<file path="config.mk">
export PLATFORM = asap7
export DESIGN_NAME = layer_pipeline_sequencer
export DESIGN_NICKNAME = d
export VERILOG_FILES = /design/src/rtl/layer_pipeline_sequencer.sv
export SDC_FILE = /design/constraint.sdc
export NUM_CORES = 1
export LEC_CHECK = 0
export ABC_AREA = 1
export BUFFER_PORTS_ARGS = -buffer_cell BUFx3_ASAP7_75t_R
export CORE_ASPECT_RATIO = 1.5
export CORE_MARGIN = 1.2
export CORE_UTILIZATION = 50
export CORNER = WC
export CTS_BUF_LIST = BUFx4_ASAP7_75t_R BUFx8_ASAP7_75t_R
export DETAILED_ROUTE_END_ITERATION = 16
export PLACE_DENSITY = 0.76
export SKIP_CTS_REPAIR_TIMING = 1
export SYNTH_ARGS = -nofsm -noshare
export SYNTH_HDL_FRONTEND = slang
export SYNTH_SLANG_ARGS = --single-unit
</file>
<file path="constraint.sdc">
# times in ps, capacitances in fF
create_clock -name clk -period 570 [get_ports clk]
set_input_delay 114 -clock clk [delete_from_list [all_inputs] [get_ports clk]]
set_output_delay 114 -clock clk [all_outputs]
set_load 0.5 [all_outputs]
</file>
<file path="src/rtl/layer_pipeline_sequencer.sv">
// Layer sequencer: waits for the end of an input-image load, then enables each layer engine in turn,
// with a settle stall after every layer, a per-layer watchdog, abort on en drop and a done pulse.
module layer_pipeline_sequencer #(
   parameter int NUM_LAYERS     = 5,
   parameter int STALL_CYCLES   = 1000,
   parameter int TIMEOUT_CYCLES = 0,
   parameter int CNT_W          = 32,
   parameter int IDX_W          = 3
) (
   input  logic                  clk,
   input  logic                  rst,
   input  logic                  en,
   input  logic                  we,
   input  logic [NUM_LAYERS-1:0] layer_fin,
   output logic [NUM_LAYERS-1:0] layer_en,
   output logic [IDX_W-1:0]      cur_layer,
   output logic                  busy,
   output logic                  done,
   output logic                  timeout_err
);

   typedef enum logic [2:0] {
      S_IDLE,
      S_LOAD,
      S_RUN,
      S_STALL,
      S_DONE,
      S_ERR
   } state_t;

   localparam logic [CNT_W-1:0] STALL_LAST   = CNT_W'((STALL_CYCLES > 0) ? STALL_CYCLES - 1 : 0);
   localparam logic [CNT_W-1:0] TIMEOUT_LAST = CNT_W'((TIMEOUT_CYCLES > 0) ? TIMEOUT_CYCLES - 1 : 0);
   localparam logic [IDX_W-1:0] LAST_IDX     = IDX_W'(NUM_LAYERS - 1);

   state_t           state;
   logic [CNT_W-1:0] cnt;
   logic             we_d;
   logic             load_end;
   logic             cur_fin;
   logic             last_layer;
   logic [IDX_W-1:0] next_layer;

   // Counter never wraps, so a very long layer cannot alias back to a small count.
   function automatic logic [CNT_W-1:0] sat_inc(input logic [CNT_W-1:0] v);
      return (&v) ? v : v + 1'b1;
   endfunction

   function automatic logic [NUM_LAYERS-1:0] one_hot(input logic [IDX_W-1:0] idx);
      return NUM_LAYERS'(1) << idx;
   endfunction

   assign load_end   = we_d & ~we;
   assign cur_fin    = layer_fin[cur_layer];
   assign last_layer = (cur_layer == LAST_IDX);
   assign next_layer = cur_layer + IDX_W'(1);

   always_ff @(posedge clk or posedge rst) begin
      if (rst) begin
         state       <= S_IDLE;
         layer_en    <= '0;
         cur_layer   <= '0;
         cnt         <= '0;
         busy        <= 1'b0;
         done        <= 1'b0;
         timeout_err <= 1'b0;
         we_d        <= 1'b0;
      end else begin
         we_d <= we;
         done <= 1'b0;
         case (state)
            S_IDLE: begin
               if (en) state <= S_LOAD;
            end
            S_LOAD: begin
               if (!en) begin
                  state <= S_IDLE;
               end else if (load_end) begin
                  state     <= S_RUN;
                  cur_layer <= '0;
                  layer_en  <= one_hot('0);
                  cnt       <= '0;
                  busy      <= 1'b1;
               end
            end
            S_RUN: begin
               if (!en) begin
                  state     <= S_IDLE;
                  layer_en  <= '0;
                  cnt       <= '0;
                  cur_layer <= '0;
                  busy      <= 1'b0;
               end else if (cur_fin) begin
                  layer_en <= '0;
                  cnt      <= '0;
                  if (STALL_CYCLES != 0) begin
                     state <= S_STALL;
                  end else if (!last_layer) begin
                     cur_layer <= next_layer;
                     layer_en  <= one_hot(next_layer);
                  end else begin
                     state <= S_DONE;
                     done  <= 1'b1;
                     busy  <= 1'b0;
                  end
               end else if ((TIMEOUT_CYCLES != 0) && (cnt == TIMEOUT_LAST)) begin
                  state       <= S_ERR;
                  layer_en    <= '0;
                  timeout_err <= 1'b1;
                  busy        <= 1'b0;
               end else begin
                  cnt <= sat_inc(cnt);
               end
            end
            S_STALL: begin
               if (!en) begin
                  state     <= S_IDLE;
                  cnt       <= '0;
                  cur_layer <= '0;
                  busy      <= 1'b0;
               end else if (cnt == STALL_LAST) begin
                  cnt <= '0;
                  if (!last_layer) begin
                     state     <= S_RUN;
                     cur_layer <= next_layer;
                     layer_en  <= one_hot(next_layer);
                  end else begin
                     state <= S_DONE;
                     done  <= 1'b1;
                     busy  <= 1'b0;
                  end
               end else begin
                  cnt <= sat_inc(cnt);
               end
            end
            S_DONE: begin
               state     <= S_IDLE;
               cur_layer <= '0;
            end
            S_ERR: begin
               // Flag stays up until the host withdraws permission.
               if (!en) begin
                  state       <= S_IDLE;
                  timeout_err <= 1'b0;
                  cur_layer   <= '0;
               end
            end
            default: begin
               state    <= S_IDLE;
               layer_en <= '0;
               busy     <= 1'b0;
            end
         endcase
      end
   end

endmodule

</file>
# Word-level counts from Yosys, hierarchy flattened
# Cells that the tools add are included.
dict set report op_classes {
  n_addsub 2
  magnitude_cmp 1
  n_eq_ne 21
  n_shift 1
  n_mux 45
  bitwise 3
  reduce_logical 11
}
# op n
set op_table {}
lappend op_table {{$mux W32} 7}
lappend op_table {{$pmux W32 S3} 1}
lappend op_table {{$mux W3} 14}
lappend op_table {{$mux W5} 7}
lappend op_table {{$add A32 B1 Y32 const B} 1}
lappend op_table {{$eq A32 B10 Y1 const B} 1}
lappend op_table {{$reduce_and A32 Y1} 1}
lappend op_table {{$pmux W5 S4} 1}
lappend op_table {{$ne A2 B2 Y1 const B} 9}
lappend op_table {{$ne A3 B3 Y1 const B} 5}
lappend op_table {{$pmux W3 S5} 1}
lappend op_table {{$pmux W3 S4} 1}
lappend op_table {{$reduce_and A6 Y1} 2}
lappend op_table {{$mux W1} 11}
lappend op_table {{$eq A3 B3 Y1 const B} 3}
lappend op_table {{$reduce_and A7 Y1} 1}
lappend op_table {{$eq A3 B2 Y1 const B} 2}
lappend op_table {{$reduce_and A5 Y1} 1}
lappend op_table {{$shl A1 B3 Y5 const A} 1}
lappend op_table {{$lt A3 B4 Y1 const B} 1}
lappend op_table {{$pmux W1 S4} 1}
lappend op_table {{$reduce_bool A4 Y1} 1}
lappend op_table {{$add A3 B1 Y3 const B} 1}
lappend op_table {{$bmux W1 S3} 1}
lappend op_table {{8 further kinds} 9}
dict set report totals {
  reg_bits 46
  input_bits 9
  output_inout_bits 11
  word_cells 91
}

# Longest topological paths before layout
# Gate-level depths: netlist (run 1).
dict set report logic_depth {
  ltp_word 6
  mapped_depth 10
  depth_no_buf 9
}

# Worst setup path after synthesis (run 1)
# OpenSTA, ideal clock, no wires.
dict set report synth_path {
  path_kind {register -> register}
  from {reg cnt[0]}
  to {reg cnt[25]}
  arrival_ps 416.7
  path_slack_ps 117.2
  path_stages_with_launch 10
  path_buffers 1
  cell_sequence {DFFASRHQNx1 -> NOR2x2 -> NAND2x2 -> NOR2x2 -> NAND2x2 -> NOR2x2 -> BUFx12f -> OAI21x1 -> OAI21x1 -> NOR2x1}
}
dict set report synth_between {
  elab_chain_len 5
  elab_cells_between_ends 9
  cone_classes {add/sub: 1; eq/ne: 1; mux: 6; reduce/logical: 1}
}
# item line
set synth_lines {}
lappend synth_lines {{from (decl)} 36} ;# logic [CNT_W-1:0] cnt;
lappend synth_lines {{from (signal assigned)} 111} ;# cnt <= sat_inc(cnt);
lappend synth_lines {{from (signal assigned)} 132} ;# cnt <= sat_inc(cnt);
lappend synth_lines {{$add A32 B1 Y32 / $reduce_and A32 Y1 (equally long branches)} 45} ;# return (&v) ? v : v + 1'b1;
lappend synth_lines {{$mux W32} 45}
lappend synth_lines {{$mux W32 (on tied branches)} {120, 92}}
lappend synth_lines {{$mux W32 (on tied branches)} {115, 86}}
lappend synth_lines {{$pmux W32 S3 *} 70} ;# case (state)
# Every way passes the cells marked *; elsewhere a longest branch is shown, timed or not.
# A chain may end at the register's enable or synchronous reset.

# Worst setup path in the final report (run 1)
dict set report layout_path {
  from {reg cur_layer[0]}
  to {reg cnt[15]}
}
dict set report layout_between {
  elab_chain_len 5
}
# item line
set layout_lines {}
lappend layout_lines {{from (decl)} 16} ;# output logic [IDX_W-1:0] cur_layer,
lappend layout_lines {{from (signal assigned)} 98} ;# cur_layer <= next_layer;
lappend layout_lines {{from (signal assigned)} 124} ;# cur_layer <= next_layer;
lappend layout_lines {{$bmux W1 S3} 53} ;# assign cur_fin = layer_fin[cur_layer];
lappend layout_lines {{$mux W1 (not written as such)} 53}
lappend layout_lines {{$mux W32} 92} ;# end else if (cur_fin) begin
lappend layout_lines {{$mux W32} 86} ;# if (!en) begin
lappend layout_lines {{$pmux W32 S3} 70}
# No other way between the ends. The select of a mux whose other input is x is not followed.

==> metrics.csv, run 1 <==
metric,value,unit
total_switching_power,0.0000955,W
timing.critical_path.arrival,566,ps
grt_pass1_wl,1.70,mm
rows,47,
criticalPathCategory,register to register,
rsz0062_at_grt,no,
slew_viol_final,0,
dr.pass1.iters,4,
area.growth.synth_to_final,10.6,%
synthArstFlopShare,1.00,
skew,5.90,ps
max_clock_freq,1930,MHz
vias_per_cell,6.05,
detailedRoute.firstIterationViolations,52,
power.static_leakage,676,nW
synthDistinctLibCells,37,
hold_path.class,input pin to register,
final_min_period_over_clock_period,0.910,
start_util,0.522,
final.hold.worst_slack,26.5,ps
detail-route-antenna-nets,0,
design.portCount,20,
grt.overflow.total,0,
layout-drive-gt1-share,0.243,
worstPathRequired,617,ps
share_comb_of_total_power,0.511,
run_status,finished clean,
critical_path.endpoint_type,register,
hpwl_reported_at_the_end_of_detailed_placement,836,µm
tns,0,ps
ys_seq_elements,46,
synth_top_flop_cell,DFFASRHQNx1_ASAP7_75t_R,
n_fill_cell,634,
design.die.area,173,µm²
clkLatencyLatePin,83,ps
cts.sink_count,46,
cts_inserted_buffers,5,
max_clock_buf_depth,2,
numPortBuffers,18,
multi_input_gate_area,35.1,µm²
drt-wirelength-per-cell,1.67,µm
synth.largest_area_cell,DFFASRHQNx1_ASAP7_75t_R,
num-nets-final,523,
timing_hold_violations_final,0,
layout_common_cells,"NAND2x1_ASAP7_75t_R (73), NOR2x1_ASAP7_75t_R (73), DFFASRHQNx1_ASAP7_75t_R (46), TIEHIx1_ASAP7_75t_R (46), INVx1_ASAP7_75t_R (41)",
global_route.usage.total,0.0745,
synth_seq_area_share,0.305,
post-route-cell-area,63.3,µm²
chipHeight,15.5,µm
post_detailed_route_drc_marker_count,0,
power.share.switching,0.474,
cts.reportedPaths.clkPinSlew,38,ps
critical_path.startpoint_type,register,
cts-htree-levels,2,
grt_pass1_vias,3681,
gp_routability_congestion,0.574,
hold_depth,1,
seq_power_share,0.291,
drt_wl_total,1.02,mm
crit_path_max_fanout,15,
root_buffer,BUFx4_ASAP7_75t_R,
syn-mean-instance-area,0.128,µm²
finalWorstPathRequiredPeriod,519,ps
r2r_cells,7,
antenna_cells_inserted,0,
yosysTopAreaCellShare,0.305,
vdd.ir_drop.worst,1100,µV
final-seq-area,17.4,µm²
floorplan.die.width,11.1,µm
netlist_top_cells_area,"DFFASRHQNx1_ASAP7_75t_R (30%), NAND2x1_ASAP7_75t_R (11%), NOR2x1_ASAP7_75t_R (11%)",
max_cap_violations,0,
setup_viol_count_final,0,
internal-power,0.000105,W
tightestPinTransition,170,ps
clock_power_share,0.198,
floorplan.core_area,110,µm²
yosysWarnings,1,
maximum_number_of_pins_on_one_net_before_global_route_repair,26,
slew_headroom,0.469,
placed_cell_area,62.6,µm²
tritoncts,done,
power.density,3180,nW/µm²
synthesis.instances,447,
synth.cell_area,57.2,µm²
via_count,3681,
power groups by stage:
stage	sequential (W)	clock [W]	combinational (W)
CTS	0.0000587	0.0000407	0.000103
finish	0.0000587	0.0000399	0.000103
global route	0.0000590	0.0000429	0.000108
floorplan	0.0000590	0	0.0000911
detailed placement	0.0000602	0	0.000103
global placement	0.0000599	0	0.000102
metrics by stage:
| step | worst slack (ps) | power (W) | cells | utilization |
|---|---|---|---|---|
| floorplan | 117 | 0.000150 | 492 | - |
| global placement | 67.5 | 0.000162 | 601 | 0.571 |
| detailed placement | 63.8 | 0.000163 | 601 | 0.571 |
| CTS | 58.5 | 0.000203 | 608 | 0.577 |
| global route | 37.0 | 0.000210 | 608 | 0.577 |
| finish | 51.3 | 0.000201 | 608 | 0.577 |
cell families after synthesis:
kind of cell	share of synthesized area
flip-flops	0.305
buffers and inverters	0.0810
AND/OR/NAND/NOR	0.401
AO/OA/AOI/OAI	0.172
other	0.00153
XOR/XNOR	0.0400
critical path, cell delays in order (launching register included):
cell,delay (ps)
DFFASRHQNx1_ASAP7_75t_R,142
AND2x2_ASAP7_75t_R,61
NAND2x1_ASAP7_75t_R,48
OAI21x1_ASAP7_75t_R,31
AOI21x1_ASAP7_75t_R,42
AOI21x1_ASAP7_75t_R,60
BUFx6f_ASAP7_75t_R,59
OAI22x1_ASAP7_75t_R,30
state kept, by name (all words and copies together), names as in the netlist:
signal,count
cnt,32
we_d,1
layer_en,5
cur_layer,3
busy,1
done,1
state,3
cells in the mapped netlist, types with 8 or more instances:
| library cell | count |
|---|---|
| AO21x1_ASAP7_75t_R | 11 |
| BUFx3_ASAP7_75t_R | 8 |
| INVx1_ASAP7_75t_R | 42 |
| OA21x2_ASAP7_75t_R | 10 |
| NOR2x1_ASAP7_75t_R | 73 |
| OAI22x1_ASAP7_75t_R | 14 |
| OAI21x1_ASAP7_75t_R | 39 |
| NAND3x1_ASAP7_75t_R | 17 |
| NAND2x1_ASAP7_75t_R | 73 |
| AND3x1_ASAP7_75t_R | 10 |
| OR2x2_ASAP7_75t_R | 8 |
| XOR2x2_ASAP7_75t_R | 9 |
| DFFASRHQNx1_ASAP7_75t_R | 46 |
| NOR2x2_ASAP7_75t_R | 11 |
| AND2x2_ASAP7_75t_R | 25 |
path summary, 6_finish.rpt:
kind	from	to	slack (ps)
max	cur_layer[0]	cnt[15]	51
min	we	we_d	26
max reg2reg	cur_layer[0]	cnt[15]	51
min reg2reg	layer_en[2]	layer_en[2]	94
max in group asynchronous	rst	state[1]	367
min in group asynchronous	rst	cnt[26]	62
final cells by class:
class,count,share of cell area
multi-input cells,331,0.554
flip-flops and latches,46,0.276
repair buffers,32,0.0440
well taps,94,0.0433
inverters,51,0.0396
tie cells,47,0.0325
clock buffers,7,0.0113
routing by layer:
metal,vias up,wire (µm),GRT usage
M4,12,43,0.0121
M7,-,0,0
M2,2061,359,0.146
M3,118,595,0.179
M5,0,16,0.0163
M1,1490,-,-
M6,0,0,0
Power figures use the tool's default switching activity.
==> inputs of run 2 (changes only) <==
--- a/config.mk
+++ b/config.mk
@@ -6,14 +6,14 @@
 export NUM_CORES = 1
 export LEC_CHECK = 0
 export ABC_AREA = 1
-export BUFFER_PORTS_ARGS = -buffer_cell BUFx3_ASAP7_75t_R
 export CORE_ASPECT_RATIO = 1.5
 export CORE_MARGIN = 1.2
 export CORE_UTILIZATION = 50
 export CORNER = WC
 export CTS_BUF_LIST = BUFx4_ASAP7_75t_R BUFx8_ASAP7_75t_R
 export DETAILED_ROUTE_END_ITERATION = 16
-export PLACE_DENSITY = 0.76
+export DONT_BUFFER_PORTS = 1
+export PLACE_DENSITY = 0.75
 export SKIP_CTS_REPAIR_TIMING = 1
 export SYNTH_ARGS = -nofsm -noshare
 export SYNTH_HDL_FRONTEND = slang
==> metrics.csv, run 2 (same netlist as run 1, synthesis figures left out) <==
metric,value,unit,change
run_status,finished clean,,unchanged
clock_power_share,0.193,,was 0.198
maximum_number_of_pins_on_one_net_before_global_route_repair,33,,was 26
layout_common_cells,"NAND2x1_ASAP7_75t_R (73), NOR2x1_ASAP7_75t_R (73), DFFASRHQNx1_ASAP7_75t_R (46), TIEHIx1_ASAP7_75t_R (46), INVx1_ASAP7_75t_R (41)",,unchanged
clkLatencyLatePin,84,ps,was 83 ps
root_buffer,BUFx4_ASAP7_75t_R,,unchanged
grt_pass1_wl,1.65,mm,was 1.70 mm
seq_power_share,0.299,,was 0.291
detail-route-antenna-nets,0,,unchanged
cts.sink_count,46,,unchanged
post-route-cell-area,61.9,µm²,was 63.3 µm²
drt_wl_total,986,µm,was 1.02 mm
grt.overflow.total,0,,unchanged
timing.critical_path.arrival,584,ps,was 566 ps
hpwl_reported_at_the_end_of_detailed_placement,809,µm,was 836 µm
power.share.switching,0.496,,was 0.474
crit_path_max_fanout,8,,was 15
cts.reportedPaths.clkPinSlew,37,ps,was 38 ps
detailedRoute.firstIterationViolations,64,,was 52
layout-drive-gt1-share,0.225,,was 0.243
floorplan.die.width,11.1,µm,unchanged
critical_path.startpoint_type,register,,unchanged
gp_routability_congestion,0.581,,was 0.574
setup_viol_count_final,0,,unchanged
placed_cell_area,61.2,µm²,was 62.6 µm²
chipHeight,15.5,µm,unchanged
skew,7.10,ps,was 5.90 ps
place_worst_setup_slack,46.7,ps,was 63.8 ps
tritoncts,done,,unchanged
final_min_period_over_clock_period,0.929,,was 0.910
tightestPinTransition,226,ps,was 170 ps
area.growth.synth_to_final,8.18,%,was 10.6%
max_clock_buf_depth,2,,unchanged
slew_viol_final,0,,unchanged
power.density,3090,nW/µm²,was 3180 nW/µm²
global_route.usage.total,0.0723,,was 0.0745
cts_inserted_buffers,5,,unchanged
antenna_cells_inserted,0,,unchanged
tns,0,ps,unchanged
registers.top_by_ff_count,cnt,,unchanged
floorplan.core_area,110,µm²,unchanged
finalWorstPathRequiredPeriod,530,ps,was 519 ps
rows,47,,unchanged
post_detailed_route_drc_marker_count,0,,unchanged
num-nets-final,511,,was 523
total_switching_power,0.0000947,W,was 0.0000955 W
via_count,3699,,was 3681
hold_path.class,input pin to register,,unchanged
rsz0062_at_grt,no,,unchanged
start_util,0.522,,unchanged
design.die.area,173,µm²,unchanged
power.static_leakage,636,nW,was 676 nW
dr.pass1.iters,4,,unchanged
max_clock_freq,1890,MHz,was 1930 MHz
vdd.ir_drop.worst,1500,µV,was 1100 µV
grt_pass1_vias,3543,,was 3681
share_comb_of_total_power,0.508,,was 0.511
worstPathRequired,624,ps,was 617 ps
drt-wirelength-per-cell,1.65,µm,was 1.67 µm
vias_per_cell,6.21,,was 6.05
timing_hold_violations_final,0,,unchanged
design.portCount,20,,unchanged
slew_headroom,0.293,,was 0.469
critical_path.endpoint_type,register,,unchanged
largest_registers_ranked_by_flip_flop_count,"cnt: 32 flops, layer_en: 5 flops",,unchanged
max_cap_violations,0,,unchanged
postLayoutSetupSlackWorst,40.2,ps,was 51.3 ps
internal-power,0.0000958,W,was 0.000105 W
criticalPathCategory,register to register,,unchanged
numPortBuffers,0,,was 18
cts-htree-levels,2,,unchanged
largest_reg_flops,32,,unchanged
run 2: changes by cell type in the layout (fill, tap and decap cells not counted), sizes merged:
cell,previous run,this run
BUF,39,25
INV,51,53
run 2: metal layers:
metal	routed length (µm)	vias up	share of wire	track usage
M4	56	10	0.057	0.0142
M7	0	-	0	0
M1	-	1466	-	-
M5	19	0	0.019	0.0156
M3	575	119	0.58	0.173
M2	334	2104	0.34	0.141
M6	0	0	0	0
run 2: final timing paths:
kind	from	to	slack (ps)	cells after the start
max in group asynchronous	rst	cnt[8]	382	2
worst min register to register	cnt[2]	cnt[2]	92	1
worst min-delay path	we	we_d	28	1
worst max-delay path	cnt[0]	cnt[25]	40	9
worst max register to register	cnt[0]	cnt[25]	40	9
min in group asynchronous	rst	cnt[30]	45	1
run 2: area by class of cell:
type | count | area (µm²)
well taps | 94 | 2.74
inverters | 51 | 2.51
tie cells | 47 | 2.06
multi-input cells | 331 | 35.1
fillers | 596 | 47.7
clock inverters | 2 | 0.117
clock buffers | 5 | 0.510
flip-flops and latches | 46 | 17.4
repair buffers | 20 | 1.47
run 2: stage by stage:
stage	hold slack (ps)	util	cells	total power, W
6_report	28.2	0.564	596	0.000191
3_5_place_dp	93.1	0.558	588	0.000156
4_1_cts	-4.38	0.564	595	0.000192
2_1_floorplan	88.3	-	492	0.000150
3_3_place_gp	92.1	0.558	588	0.000155
5_1_grt	22.1	0.564	596	0.000200
run 2: critical path: stages, from the launching register on:
cell,delay (ps)
DFFASRHQNx1_ASAP7_75t_R,120
NOR2x2_ASAP7_75t_R,47
NAND2x2_ASAP7_75t_R,45
NOR2x2_ASAP7_75t_R,37
NAND2x2_ASAP7_75t_R,42
NOR2x2_ASAP7_75t_R,55
BUFx2_ASAP7_75t_R,73
OAI21x1_ASAP7_75t_R,35
OAI21x1_ASAP7_75t_R,24
NOR2x1_ASAP7_75t_R,18
run 2: power by group through the flow:
stage	logic (W)	clock network (W)	registers, W
global placement	0.0000964	0	0.0000586
global route	0.000102	0.0000399	0.0000576
floorplan	0.0000911	0	0.0000590
finish	0.0000971	0.0000368	0.0000572
CTS	0.0000973	0.0000379	0.0000572
detailed placement	0.0000970	0	0.0000588
==> inputs of run 3 (changes only) <==
--- a/config.mk
+++ b/config.mk
@@ -8,12 +8,12 @@
 export ABC_AREA = 1
 export CORE_ASPECT_RATIO = 1.5
 export CORE_MARGIN = 1.2
-export CORE_UTILIZATION = 50
+export CORE_UTILIZATION = 70
 export CORNER = WC
 export CTS_BUF_LIST = BUFx4_ASAP7_75t_R BUFx8_ASAP7_75t_R
 export DETAILED_ROUTE_END_ITERATION = 16
 export DONT_BUFFER_PORTS = 1
-export PLACE_DENSITY = 0.75
+export PLACE_DENSITY = 0.95
 export SKIP_CTS_REPAIR_TIMING = 1
 export SYNTH_ARGS = -nofsm -noshare
 export SYNTH_HDL_FRONTEND = slang
==> constraint.sdc (replaced) <==
# times in ps, capacitances in fF
create_clock -name clk -period 610 [get_ports clk]
set_input_delay 122 -clock clk [delete_from_list [all_inputs] [get_ports clk]]
set_output_delay 122 -clock clk [all_outputs]
set_load 0.5 [all_outputs]
==> metrics.csv, run 3 (same netlist as run 1, synthesis figures left out) <==
metric,value,unit,change
run_status,finished clean,,unchanged
placed_cell_area,59.9,µm²,was 61.2 µm²
slew_viol_final,0,,unchanged
crit_path_max_fanout,17,,was 8
post_detailed_route_drc_marker_count,0,,unchanged
worstReg2RegEnd,cnt[12],,was cnt[25]
power.static_leakage,621,nW,was 636 nW
critical-path-max-stage-delay,121,ps,was 120 ps
maximum_number_of_pins_on_one_net_before_global_route_repair,31,,was 33
post-route-cell-area,60.7,µm²,was 61.9 µm²
regToRegStartpoint,cnt[0],,unchanged
worstSetupStartpoint,cnt[0],,unchanged
critPathBufInv,1,,unchanged
placedCellCount,561,,was 588
rsz0062_at_grt,no,,unchanged
skew,6.99,ps,was 7.10 ps
finalWorstPathRequiredPeriod,540,ps,was 530 ps
start_util,0.727,,was 0.522
clkLatencyLatePin,86,ps,was 84 ps
vias_per_cell,6.51,,was 6.21
n_fill_cell,380,,was 596
largest_registers_ranked_by_flip_flop_count,"cnt: 32 flops, layer_en: 5 flops",,unchanged
floorplan.core_area,78.7,µm²,was 110 µm²
power_total,0.000181,W,was 0.000191 W
ff2ff_setup_slack,70,ps,was 40 ps
final_min_period_over_clock_period,0.886,,was 0.929
setup_viol_count_final,0,,unchanged
cts-htree-levels,2,,unchanged
detail-route-antenna-nets,0,,unchanged
final-seq-area,17.4,µm²,unchanged
root_buffer,BUFx4_ASAP7_75t_R,,unchanged
max_cap_violations,0,,unchanged
critical_path.endpoint_type,register,,unchanged
stdcell_count,570,,was 596
power.density,2980,nW/µm²,was 3090 nW/µm²
layout-drive-gt1-share,0.206,,was 0.225
max_clock_buf_depth,2,,unchanged
critical_path.startpoint_type,register,,unchanged
grt_pass1_vias,3496,,was 3543
numPortBuffers,0,,unchanged
drt_wl_total,977,µm,was 986 µm
global_route.usage.total,0.0949,,was 0.0723
tightestPinTransition,199,ps,was 226 ps
gp_routability_congestion,0.619,,was 0.581
hp-start,we,,unchanged
drt-wirelength-per-cell,1.71,µm,was 1.65 µm
largest_reg_flops,32,,unchanged
criticalPathCategory,register to register,,unchanged
layout_common_cells,"NAND2x1_ASAP7_75t_R (73), NOR2x1_ASAP7_75t_R (73), DFFASRHQNx1_ASAP7_75t_R (46), TIEHIx1_ASAP7_75t_R (46), INVx1_ASAP7_75t_R (41)",,unchanged
path_cells,"NOR2x2, NAND2x2, NOR2x2, NAND2x2, NOR2x2, INVx8, NAND2x2, XOR2x2, OAI21x1",,"was NOR2x2, NAND2x2, NOR2x2, NAND2x2, NOR2x2, BUFx2, OAI21x1, OAI21x1, NOR2x1"
cell_class_contributing_the_biggest_share_of_worst_path_delay,simple AND/OR/NAND/NOR gates,,unchanged
antenna_cells_inserted,0,,unchanged
hold_path.class,input pin to register,,unchanged
hold_depth,1,,unchanged
grt_pass1_wl,1.64,mm,was 1.65 mm
r2r_cells,9,,unchanged
via_count,3712,,was 3699
grt.overflow.total,0,,unchanged
cts.reportedPaths.clkPinSlew,42,ps,was 37 ps
num-nets-final,498,,was 511
timing_hold_violations_final,0,,unchanged
cts_inserted_buffers,5,,unchanged
multi_input_gate_area,35.1,µm²,unchanged
worst_path_max_delay_cell,DFFASRHQNx1_ASAP7_75t_R,,unchanged
tns,0,ps,unchanged
registers.top_by_ff_count,cnt,,unchanged
critical_path.endpoint,cnt[12],,was cnt[25]
floorplan.die.width,9.78,µm,was 11.1 µm
chipHeight,13.5,µm,was 15.5 µm
max_clock_freq,1850,MHz,was 1890 MHz
crit_cells,9,,unchanged
slew_headroom,0.378,,was 0.293
hpwl_reported_at_the_end_of_detailed_placement,782,µm,was 809 µm
cts.sink_count,46,,unchanged
tritoncts,done,,unchanged
timing.critical_path.arrival,593,ps,was 584 ps
rows,40,,was 47
design.die.area,132,µm²,was 173 µm²
area.growth.synth_to_final,6.17,%,was 8.18%
detailedRoute.firstIterationViolations,62,,was 64
vdd.ir_drop.worst,1730,µV,was 1500 µV
dr.pass1.iters,4,,unchanged
worstPathRequired,663,ps,was 624 ps
design.portCount,20,,unchanged
[run 3: cell types whose count changed in the layout (fill, tap and decap cells not counted), sizes merged]
cell	before	now
INV	53	54
BUF	25	12
[run 3: per-layer routing]
layer / part of all wire / global-route usage / routed length, µm / vias to the layer above
M7: 0 / 0 / 0 / -
M4: 0.075 / 0.0187 / 73 / 27
M5: 0.032 / 0.0259 / 31 / 0
M2: 0.31 / 0.180 / 303 / 2034
M3: 0.58 / 0.231 / 568 / 211
M1: - / - / - / 1440
M6: 0 / 0 / 0 / 0
[run 3: how the worst min path moves through the flow]
stage               slack [ps]     end
global placement            92  cnt[2]
CTS                        0.8    we_d
global route                28    we_d
floorplan                   88  cnt[2]
detailed placement          92  cnt[2]
finish                      31    we_d
[run 3: through the flow]
stage | util | worst slack [ps] | hold WS [ps]
floorplan | - | 157 | 88.3
global placement | 0.761 | 88.5 | 91.7
detailed placement | 0.761 | 74.9 | 92.0
CTS | 0.771 | 71.5 | 0.820
global route | 0.771 | 50.3 | 28.5
finish | 0.771 | 69.7 | 31.3
[run 3: final cells by class]
| type | instances | area share |
|---|---|---|
| tie | 47 | 0.0338 |
| tap | 80 | 0.0384 |
| sequential | 46 | 0.287 |
| multi-input combinational | 331 | 0.577 |
| inverter | 51 | 0.0413 |
| clock buffer | 5 | 0.00840 |
| clock inverter | 3 | 0.00408 |
| timing repair buffer | 7 | 0.00984 |
[run 3: power by group]
group          switching [W]   total, W  internal, W
clock              0.0000243  0.0000378    0.0000135
combinational      0.0000587  0.0000864    0.0000272
sequential        0.00000759  0.0000570    0.0000493
